<file path="src/rtl/radar_pkg.sv">
// Shared radar constants: FSM encodings and default servo/PWM timing,
// reused by the sweep controller, the PWM stage and the ranging stage.
package radar_pkg;

   typedef enum logic [1:0] {
      S_IDLE = 2'd0,
      S_MOVE = 2'd1,
      S_MEAS = 2'd2,
      S_STEP = 2'd3
   } state_e;

   localparam int RADAR_MIN_US    = 1000;
   localparam int RADAR_MAX_US    = 2000;
   localparam int RADAR_STEP_US   = 100;
   localparam int RADAR_PERIOD_US = 20000;

   function automatic int n_pos(input int min_us,
                                input int max_us,
                                input int step_us);
      return (max_us - min_us) / step_us + 1;
   endfunction

   localparam int RADAR_N_POS =
      n_pos(RADAR_MIN_US, RADAR_MAX_US, RADAR_STEP_US);

endpackage

</file>
<file path="src/rtl/servo_sweep_us_tick.sv">
// Free-running microsecond prescaler: one-cycle pulse every
// TICKS_PER_US clocks, phase set only by reset.
module us_tick #(
   parameter int TICKS_PER_US = 100
) (
   input  logic clk,
   input  logic reset,
   output logic tick
);

   localparam int CW = (TICKS_PER_US > 1) ? $clog2(TICKS_PER_US) : 1;
   localparam logic [CW-1:0] LAST = CW'(TICKS_PER_US - 1);

   logic [CW-1:0] cnt_q, cnt_d;

   always_comb begin
      cnt_d = (cnt_q == LAST) ? '0 : cnt_q + CW'(1);
   end

   always_ff @(posedge clk or posedge reset) begin
      if (reset) cnt_q <= '0;
      else       cnt_q <= cnt_d;
   end

   assign tick = (cnt_q == LAST);

endmodule

</file>
<file path="src/rtl/servo_sweep.sv">
// Back-and-forth servo sweep: settle, measure via start/done handshake,
// publish one tagged sample per position and feed the PWM stage.
module servo_sweep
   import radar_pkg::*;
#(
   parameter int TICKS_PER_US    = 100,
   parameter int MIN_US          = RADAR_MIN_US,
   parameter int MAX_US          = RADAR_MAX_US,
   parameter int STEP_US         = RADAR_STEP_US,
   parameter int PERIOD_US       = RADAR_PERIOD_US,
   parameter int SETTLE_US       = 40000,
   parameter int MEAS_TIMEOUT_US = 30000
) (
   input  logic        clk,
   input  logic        reset,
   input  logic        run,
   input  logic        meas_done,
   output logic        meas_start,
   output logic        pwm_enable,
   output logic [15:0] dutty,
   output logic [15:0] period,
   output logic [4:0]  position,
   output logic        sample_valid,
   output logic        sample_timeout,
   output logic        busy
);

   localparam int N_POS = n_pos(MIN_US, MAX_US, STEP_US);
   localparam int TMAX  = (SETTLE_US > MEAS_TIMEOUT_US) ?
                          SETTLE_US : MEAS_TIMEOUT_US;
   localparam int TW    = $clog2(TMAX + 1);

   localparam logic [TW-1:0] SETTLE_T = TW'(SETTLE_US);
   localparam logic [TW-1:0] TOUT_T   = TW'(MEAS_TIMEOUT_US);
   localparam logic [4:0]    LAST_POS = 5'(N_POS - 1);

   logic tick;

   state_e        state_q, state_d;
   logic [TW-1:0] timer_q, timer_d;
   logic [4:0]    pos_q, pos_d;
   logic          up_q, up_d;
   logic [15:0]   dutty_q, dutty_d;
   logic          en_q, en_d;
   logic          start_q, start_d;
   logic          sv_q, sv_d;
   logic          to_q, to_d;
   logic          busy_q, busy_d;

   us_tick #(
      .TICKS_PER_US(TICKS_PER_US)
   ) u_tick (
      .clk  (clk),
      .reset(reset),
      .tick (tick)
   );

   always_comb begin
      state_d = state_q;
      unique case (state_q)
         S_IDLE: if (run) state_d = S_MOVE;
         S_MOVE: begin
            if (!run)                   state_d = S_IDLE;
            else if (timer_q == SETTLE_T) state_d = S_MEAS;
         end
         S_MEAS: begin
            if (!run)                   state_d = S_IDLE;
            else if (meas_done)         state_d = S_STEP;
            else if (timer_q == TOUT_T) state_d = S_STEP;
         end
         S_STEP: state_d = run ? S_MOVE : S_IDLE;
         default: state_d = S_IDLE;
      endcase
   end

   always_comb begin
      timer_d = timer_q;
      if (state_d != state_q)
         timer_d = '0;
      else if (tick && (state_q == S_MOVE || state_q == S_MEAS))
         timer_d = timer_q + TW'(1);
   end

   // Direction flips as soon as an endpoint is reached, so it is
   // already correct for the next step.
   always_comb begin
      pos_d = pos_q;
      up_d  = up_q;
      if (state_q == S_STEP && N_POS > 1) begin
         pos_d = up_q ? pos_q + 5'd1 : pos_q - 5'd1;
         if (pos_d == LAST_POS)  up_d = 1'b0;
         else if (pos_d == 5'd0) up_d = 1'b1;
      end
   end

   always_comb begin
      dutty_d = dutty_q;
      if (state_d == S_MOVE && state_q != S_MOVE)
         dutty_d = 16'(MIN_US) + 16'(STEP_US) * {11'd0, pos_d};
      en_d    = (state_d != S_IDLE);
      busy_d  = (state_d != S_IDLE);
      start_d = (state_d == S_MEAS) && (state_q != S_MEAS);
      sv_d    = (state_d == S_STEP);
      to_d    = (state_d == S_STEP) && !meas_done;
   end

   always_ff @(posedge clk or posedge reset) begin
      if (reset) begin
         state_q <= S_IDLE;
         timer_q <= '0;
         pos_q   <= '0;
         up_q    <= 1'b1;
         dutty_q <= 16'(MIN_US);
         en_q    <= 1'b0;
         start_q <= 1'b0;
         sv_q    <= 1'b0;
         to_q    <= 1'b0;
         busy_q  <= 1'b0;
      end else begin
         state_q <= state_d;
         timer_q <= timer_d;
         pos_q   <= pos_d;
         up_q    <= up_d;
         dutty_q <= dutty_d;
         en_q    <= en_d;
         start_q <= start_d;
         sv_q    <= sv_d;
         to_q    <= to_d;
         busy_q  <= busy_d;
      end
   end

   assign meas_start     = start_q;
   assign pwm_enable     = en_q;
   assign dutty          = dutty_q;
   assign period         = 16'(PERIOD_US);
   assign position       = pos_q;
   assign sample_valid   = sv_q;
   assign sample_timeout = to_q;
   assign busy           = busy_q;

endmodule

</file>
<file path="config.mk">
export PLATFORM = asap7
export DESIGN_NAME = servo_sweep
export DESIGN_NICKNAME = d
export VERILOG_FILES = /design/src/rtl/radar_pkg.sv /design/src/rtl/servo_sweep_us_tick.sv /design/src/rtl/servo_sweep.sv
export SDC_FILE = /design/constraint.sdc
export NUM_CORES = 1
export LEC_CHECK = 0
export BUFFER_PORTS_ARGS = -buffer_cell BUFx2_ASAP7_75t_R
export CELL_PAD_IN_SITES_DETAIL_PLACEMENT = 0
export CELL_PAD_IN_SITES_GLOBAL_PLACEMENT = 2
export CORE_UTILIZATION = 41
export CORNER = BC
export CTS_CLUSTER_DIAMETER = 15
export CTS_CLUSTER_SIZE = 14
export DETAILED_ROUTE_END_ITERATION = 8
export PLACE_DENSITY_LB_ADDON = 0.1
export REMOVE_ABC_BUFFERS = 1
export SYNTH_ARGS = -nofsm -noshare
export SYNTH_HDL_FRONTEND = slang
export SYNTH_SLANG_ARGS = --single-unit
export TNS_END_PERCENT = 20
</file>
<file path="constraint.sdc">
# times in ps, capacitances in fF
create_clock -name clk -period 646 [get_ports clk]
set_clock_uncertainty 10 [all_clocks]
set_input_delay 129.2 -clock clk [delete_from_list [all_inputs] [get_ports clk]]
set_output_delay 129.2 -clock clk [all_outputs]
set_load 0.5 [all_outputs]
</file>
* After elaboration in Yosys (flattened, before gate mapping)
Index checks and enable logic that the tools add are counted.
Storage, ports and cells: flip-flop bits (word level) 51
Cells by class: add/subtract/negate cells 5, $mul 1, eq/ne operators 13, muxes and demuxes 15, reductions and logical operators 12
Operator list (number):
- two-way mux 16 bit | 2
- adder 16 x 1 -> 16 bit (second input constant) | 1
- equality test 16 x 15 -> 1 bit (second input constant) | 1
- equality test 16 bit (second input constant) | 1
- adder 10 x 12 -> 13 bit (first input constant) | 1
- two-way mux 2 bit | 6
- multiplier 5 x 5 -> 10 bit (first input constant) | 1
- two-way mux 5 bit | 2
- equality test 2 bit (second input constant) | 4
- one-hot mux 2 bit (4 select lines) | 1
- adder 7 x 1 -> 7 bit (second input constant) | 1
- equality test 7 bit (second input constant) | 1
- two-way mux 7 bit | 1
- nonzero test 2 bit | 3
- adder 5 x 1 -> 5 bit (second input constant) | 1
- equality test 5 x 4 -> 1 bit (second input constant) | 1
- zero test 5 bit | 1
- subtractor 5 x 1 -> 5 bit (second input constant) | 1
- equality test 2 x 1 -> 1 bit (second input constant) | 2
- logical AND 1 bit | 4
- two-way mux 1 bit | 3
- zero test 2 bit | 1
- != test 2 x 1 -> 1 bit (second input constant) | 1
- != test 2 bit | 1
- 4 further kinds | 4

* Logic depth before layout (Yosys ltp)
Gate-level depths: netlist of run 1.
word-level depth 7, depth in mapped cells 15

* Cells and area by module
A second synthesis of run 1 with hierarchy kept.
Second synthesis, totals: cell total of the unflattened synthesis 363, area, all modules 47.531 µm²
By module, submodules not included:
- servo_sweep | instances 1, cells an instance 327, area each 41.888 µm²
- us_tick | instances 1, cells an instance 36, area each 5.642 µm²

* Least setup slack after synthesis of run 1
Ideal clock, no wire load.
path kind register to register, start register up_q, end register dutty_q[8], in the netlist dutty[8], setup time 15.2 ps, arrival 412.2 ps, data required time 620.8 ps, path slack 208.5 ps, stages on the path, launching flop included 15, path buffers 0, cells stage by stage DFFASRHQNx1 > INVx1 > FAx1 > INVx1 > AND4x1 > OR4x1 > NAND3x1 > INVx2 > XNOR2x2 > OR3x1 > FAx1 > OR2x2 > AO21x1 > OA211x2 > AOI211x1
On the way: longest elaborated chain between the ends 4
Ends and longest elaborated chain:
- start: declaration | line servo_sweep.sv:42 | logic up_q, up_d;
- start signal: assignment | line servo_sweep.sv:123 | up_q <= up_d;
- two-way mux 5 bit | line servo_sweep.sv:90 | pos_d = up_q ? pos_q + 5'd1 : pos_q - 5'd1;
- two-way mux 5 bit | line servo_sweep.sv:89 | if (state_q == S_STEP && N_POS > 1) begin
- via pos_d[4] | line servo_sweep.sv:41 | logic [4:0] pos_q, pos_d;
- multiplier 5 x 5 -> 10 bit | line servo_sweep.sv:99 | dutty_d = 16'(MIN_US) + 16'(STEP_US) * {11'd0, pos_d};
- adder 10 x 12 -> 13 bit | line servo_sweep.sv:99
- end signal: assignment | line servo_sweep.sv:113 | dutty_q <= 16'(MIN_US);
- end signal: assignment | line servo_sweep.sv:124 | dutty_q <= dutty_d;
- end: declaration | line servo_sweep.sv:43 | logic [15:0] dutty_q, dutty_d;
The timed path passes the listed nets, and every way through them passes these cells. A chain may end at the register's enable or synchronous reset.

* Worst setup path in the final report of run 1
Ends and elaborated chain as after synthesis.

==> flow_summary.yaml, run 1 <==
floorplan:
  io_pins: 46
  initial_core_util_pct: 41.9
  rows: 37
  dieArea_sq_um: 148
  fp.dieW_microns: 12.2
  die-height_microns: 12.2
  core_area_sq_um: 101
drt:
  drt_iter0_drc: 71
  drt-wirelength-per-cell_microns: 1.60
  dr_total_vias: 2733
  viasPerCell: 6.02
  dr.pass1.iters: 4
  drc_errors: 0
  postRouteAntennaNets: 0
  wl_microns: 728
hold_path:
  hold_path_depth: 0
  hp-start: "u_tick.cnt_q[0]"
  hold_path_class: "reg -> reg"
  holdPathEnd: "u_tick.cnt_q[0]"
pwr:
  irDropWorstVdd_mv: 0.976
  p_leak_uw: 0.0248
  power.density_nw_per_um2: 2890
placed_design:
  routabilityCongestion: 0.544
  portBuffers: 24
  post-dp-hpwl_microns: 561
  dp_slack_ps: 182
timing:
  fmax_mhz: 2130
  holdWs_ps: 26.7
  finalSetupTns_ps: 0
  hold_viol: 0
  slew_viol_final: 0
  grt_setup_unrepaired: "false"
  slew_headroom_pct: 34.5
  period_needed_ps: 470
  setup-violations-final: 0
  fin_crit_sh_pct: 72.7
  max_slew.worst_pin.slew_ps: 210
  finalWorstSetupSlack_ps: 176
cts:
  cts_tree: "built"
  cts_resized: 0
  hold_buffers: 0
  clockBufferDepth: 2
  clock_sinks: 46
  cts-root-buf: "BUFx2"
  cts_buffers: 5
  clk_pin_slew_worst_paths_ps: 36
  htreeDepth: 2
  postCtsSetupBuffers: 0
  insertion_delay_ps: 44
worst_setup_path:
  crit_path_end_kind: "flop"
  startpoint_type: "flop"
  path_max_fanout: 8
  rr_endpoint: "dutty[8]"
  cp.required_ps: 667
  ff2ff_path_depth: 14
  arrival_ps: 490
  path_class: "reg -> reg"
  rrSetupSlack_ps: 176
  r2r_start: "up_q"
logic_synthesis:
  yosysMostFrequentCell: "DFFASRHQNx1"
  synth_area_leaders: "DFFASRHQNx1 (41%), AND2x2 (5.4%), BUFx2 (4.6%), XNOR2x2 (4.2%), AND3x1 (4.1%)"
  yosysUniqueCellTypes: 37
  seq_area_frac_synth_pct: 41.0
  syn_inst: 310
  ys_seq_elements: 46
  syn_avg_cell_area_sq_um: 0.137
  synth_flop_cell: "DFFASRHQNx1"
  yosysWarnings: 1
  syn-cell-area_sq_um: 42.5
  synth_top_area_cell: "DFFASRHQNx1"
  synth_top_area_share_pct: 41.0
  synth_common_cells: "DFFASRHQNx1 (46), INVx1 (35), BUFx2 (27)"
  async_flop_share_pct: 100
global_route:
  grt_max_degree: 33
  grtUsageTotal_pct: 6.24
  first_global_vias: 2574
  grt-ovfl-total: 0
  grt_pass1_wl_microns: 1220
flow_run:
  cap_violations: 0
layout:
  diodes: 0
  utilization_pct: 47.2
  fin_nets: 386
  area_growth_pct: 12.7
  drive_above_1_share_pct: 27.6
outcome:
  outcome: "completed"
[critical path: stages, from the launching register on]
cell and delay (ps):
DFFASRHQNx1 64, INVx1 24, FAx1 38, INVx1 14, AND4x1 18, OR4x1 37
NAND3x1 34, INVx2 16, XNOR2x2 25, OR3x1 26, FAx1 62, OR2x2 22
AO21x1 22, OA211x2 31, AOI211x1 10
[per-stage QoR]
step / power, uW / cell area (sq um) / std cells
after floorplan: 80.8 / 43.2 / 347
after global placement: 84.6 / 47.2 / 446
after detailed placement: 84.6 / 47.2 / 446
after CTS: 140 / 47.9 / 454
after global routing: 144 / 47.9 / 454
final: 138 / 47.9 / 454
[worst max-delay path by stage]
stage / from / to / slack, ps / cells past startpoint
after global routing: up_q / dutty[8] / 156 / 14
after floorplan: up_q / dutty[8] / 209 / 14
final: up_q / dutty[8] / 176 / 14
after detailed placement: up_q / dutty[8] / 182 / 14
after global placement: up_q / dutty[8] / 190 / 14
after CTS: up_q / dutty[8] / 177 / 14
[layer usage]
metal	track usage (%)	wire, microns	part of all wire [%]	up-vias
M1	-	-	-	1076
M2	15.1	319	44	1542
M3	12.0	338	46	93
M4	2.03	53	7.3	22
M5	1.66	16	2.2	0
M6	0	0	0	0
M7	0	0	0	-
[logic make-up after synthesis]
kind of cell / share of synthesized area, %
and+or+nand+nor: 26.0
buffers and inverters: 9.13
AOI/OAI and AO/OA: 14.6
DFF: 41.0
xor gates and xnor gates: 7.24
adders and majority gates: 1.75
other: 0.206
[cell usage in the layout (no fill, tap or decap), drive strengths merged, types with 3 or more instances in the layout]
| master | count |
|---|---|
| XNOR2 | 13 |
| AND3 | 20 |
| OR2 | 11 |
| TIEHI | 51 |
| OR3 | 18 |
| INV | 42 |
| AND4 | 6 |
| OAI21 | 11 |
| AO21 | 19 |
| TIELO | 16 |
| OA21 | 7 |
| DFFASRHQN | 46 |
| NAND3 | 3 |
| FA | 3 |
| BUF | 30 |
| NOR2 | 5 |
| XOR2 | 6 |
| OA211 | 3 |
| OR4 | 7 |
| AND2 | 27 |
| AO22 | 3 |
| NAND2 | 15 |
[power by group]
| group | switching, uW | internal (uW) |
|---|---|---|
| clock | 41.0 | 14.7 |
| combinational | 9.56 | 4.31 |
| sequential | 0.992 | 67.5 |
[flip-flops by register name, summed over array words and instances, names as in the netlist]
signal,cells
timer_q,16
sample_valid,1
dutty,11
meas_start,1
sample_timeout,1
u_tick.cnt_q,7
position,5
state_q,2
busy,1
up_q,1
[layout make-up]
| cell class | count | area (sq um) |
|---|---|---|
| fill | 552 | 53.6 |
| multi-input combinational | 195 | 21.1 |
| sequential | 46 | 17.4 |
| tie | 67 | 2.93 |
| tap | 74 | 2.16 |
| timing repair buffer | 25 | 1.84 |
| inverter | 39 | 1.76 |
| clock buffer | 5 | 0.365 |
| clock inverter | 3 | 0.292 |
Power figures use the tool's default switching activity.
==> inputs of run 2 (changes only) <==
- CORE_UTILIZATION: 41 -> 35
- clock period: 646 -> 400 ps (I/O delays scaled with it)
==> run 2 against run 1 <==
Compared with the run above:
- sequential power increased by 61%
- sequential share of layout area decreased by 1.4 points
- global-route usage decreased by 0.33 points
- final area increased by 4.1%
- first-iteration DRC count decreased by 32%
- largest cell class unchanged
==> flow_summary.yaml, run 2 (synthesis results as in run 1) <==
drt:
  drc_errors: 0
  drt_iter0_drc: 48
  dr.pass1.iters: 4
  viasPerCell: 5.83
  routed-wl-m3_microns: 329
  wl_m4_microns: 65
  wl_microns: 771
  wl_m2_microns: 359
  dr_total_vias: 2792
  postRouteAntennaNets: 0
  drt-wirelength-per-cell_microns: 1.61
global_route:
  grt_max_degree: 31
  grt-ovfl-total: 0
  first_global_vias: 2532
  grtUsageTotal_pct: 5.92
  grt_pass1_wl_microns: 1270
cts:
  clockBufferDepth: 2
  hold_buffers: 0
  clock_sinks: 46
  htreeDepth: 2
  clk_pin_slew_worst_paths_ps: 20
  cts_tree: "built"
  cts_buffers: 5
  cts-root-buf: "BUFx4"
  postCtsSetupBuffers: 0
  cts_resized: 0
  insertion_delay_ps: 44
pwr:
  irDropWorstVdd_mv: 2.74
  p_seq_share_pct: 48.1
  p_int_uw: 153
  p_comb_share_pct: 10.4
  power.density_nw_per_um2: 4580
  netSwitchingFraction_pct: 33.2
  clockPowerShare_pct: 41.5
  p_leak_uw: 0.0275
  power.switching_uw: 75.9
floorplan:
  core_area_sq_um: 118
  rows: 40
  dieArea_sq_um: 169
  initial_core_util_pct: 35.9
  fp.dieW_microns: 13.0
  die-height_microns: 13.0
  io_pins: 46
worst_setup_path:
  startpoint_type: "flop"
  rr_endpoint: "dutty[8]"
  r2r_start: "up_q"
  path_cells: "INVx1, FAx1, INVx1, AND4x1, OR4x1, NAND3x1, INVx2, XNOR2x2, OR3x1, FAx1, OR2x2, AO21x1, OA211x2, AOI211x1"
  arrival_ps: 400
  rrSetupSlack_ps: 21
  path_max_fanout: 4
  path_class: "reg -> reg"
  crit_path_end_kind: "flop"
  crit_slowest_cell: "DFFASRHQNx1"
  cp.required_ps: 421
  ff2ff_path_depth: 14
  crit_path_max_incr_delay_ps: 44
timing:
  fmax_mhz: 2640
  grt_setup_unrepaired: "false"
  period_needed_ps: 379
  holdWs_ps: 26.9
  hold_viol: 0
  finalWorstSetupSlack_ps: 21.2
  max_slew.worst_pin.slew_ps: 107
  slew_viol_final: 0
  slew_headroom_pct: 66.4
  finalSetupTns_ps: 0
  fin_crit_sh_pct: 94.7
  setup-violations-final: 0
hold_path:
  hold_path_depth: 0
  hp-start: "u_tick.cnt_q[0]"
  holdPathEnd: "u_tick.cnt_q[0]"
  hold_path_class: "reg -> reg"
layout:
  largest_reg_flops: 16
  final_area_sq_um: 49.8
  drive_above_1_share_pct: 31.1
  utilization_pct: 42.1
  top_register: "timer_q"
  multi_input_area_sq_um: 21.1
  layout_common_cells: "TIEHIx1 (51), DFFASRHQNx1 (46), INVx1 (35)"
  final-seq-area_sq_um: 17.4
  fillers: 655
  fin_nets: 405
  diodes: 0
  area_growth_pct: 17.3
  final_common_cell: "TIEHIx1"
outcome:
  outcome: "completed"
placed_design:
  dpl_cell_area_sq_um: 49.1
  post-dp-hpwl_microns: 605
  routabilityCongestion: 0.533
  dp_slack_ps: 22.0
  portBuffers: 24
flow_run:
  cap_violations: 0
run 2: changes by cell type in the layout (fill, tap and decap cells not counted):
cell | before | now
BUFx2 | 29 | 25
BUFx3 | 1 | 19
BUFx4 | 0 | 5
BUFx6f | 0 | 1
INVx3 | 0 | 1
INVx5 | 2 | 0
run 2: how the worst max path moves through the flow:
stage                     endpoint  depth (start not counted)  startpoint
after floorplan           dutty[8]                         14        up_q
after global placement    dutty[8]                         14        up_q
after detailed placement  dutty[8]                         14        up_q
after CTS                 dutty[8]                         14        up_q
after global routing      dutty[8]                         14        up_q
final                     dutty[8]                         14        up_q
run 2: power by group through the flow:
stage / Clock, uW / Combinational [uW] / Sequential, uW
floorplan: 0 / 16.6 / 114
global placement: 0 / 23.9 / 113
detailed placement: 0 / 24.0 / 113
CTS: 98.4 / 24.0 / 110
global route: 103 / 26.1 / 110
finish: 94.9 / 23.8 / 110
run 2: worst max-delay path, delay by kind of cell, from the launching register on:
family                   cells  cell delay [ps]
AND/OR/NAND/NOR              5              119
adder cells (fa/ha/maj)      2               70
AO/OA/AOI/OAI                3               64
flip-flops                   1               44
buffers and inverters        3               35
XOR/XNOR                     1               23
run 2: final cells by class:
type                            instances  share of cell area, %
Tap cell                               80                   4.68
Timing Repair Buffer                   44                   7.14
Multi-Input combinational cell        195                   42.3
Clock inverter                          2                  0.322
Inverter                               39                   3.54
Sequential cell                        46                   35.0
Clock buffer                            6                   1.17
Tie cell                               67                   5.88
run 2: through the flow:
step / power, uW / instances
2_1_floorplan: 131 / 347
3_3_place_gp: 137 / 471
3_5_place_dp: 137 / 471
4_1_cts: 232 / 479
5_1_grt: 239 / 479
6_report: 228 / 479
run 2: metal layers:
metal	global-route usage, %	part of all wire, %	vias to the layer above
M7	0	0	-
M6	0	0	0
M5	1.56	2.2	0
M4	2.97	8.4	16
M3	10.0	43	88
M2	14.8	47	1574
M1	-	-	1114
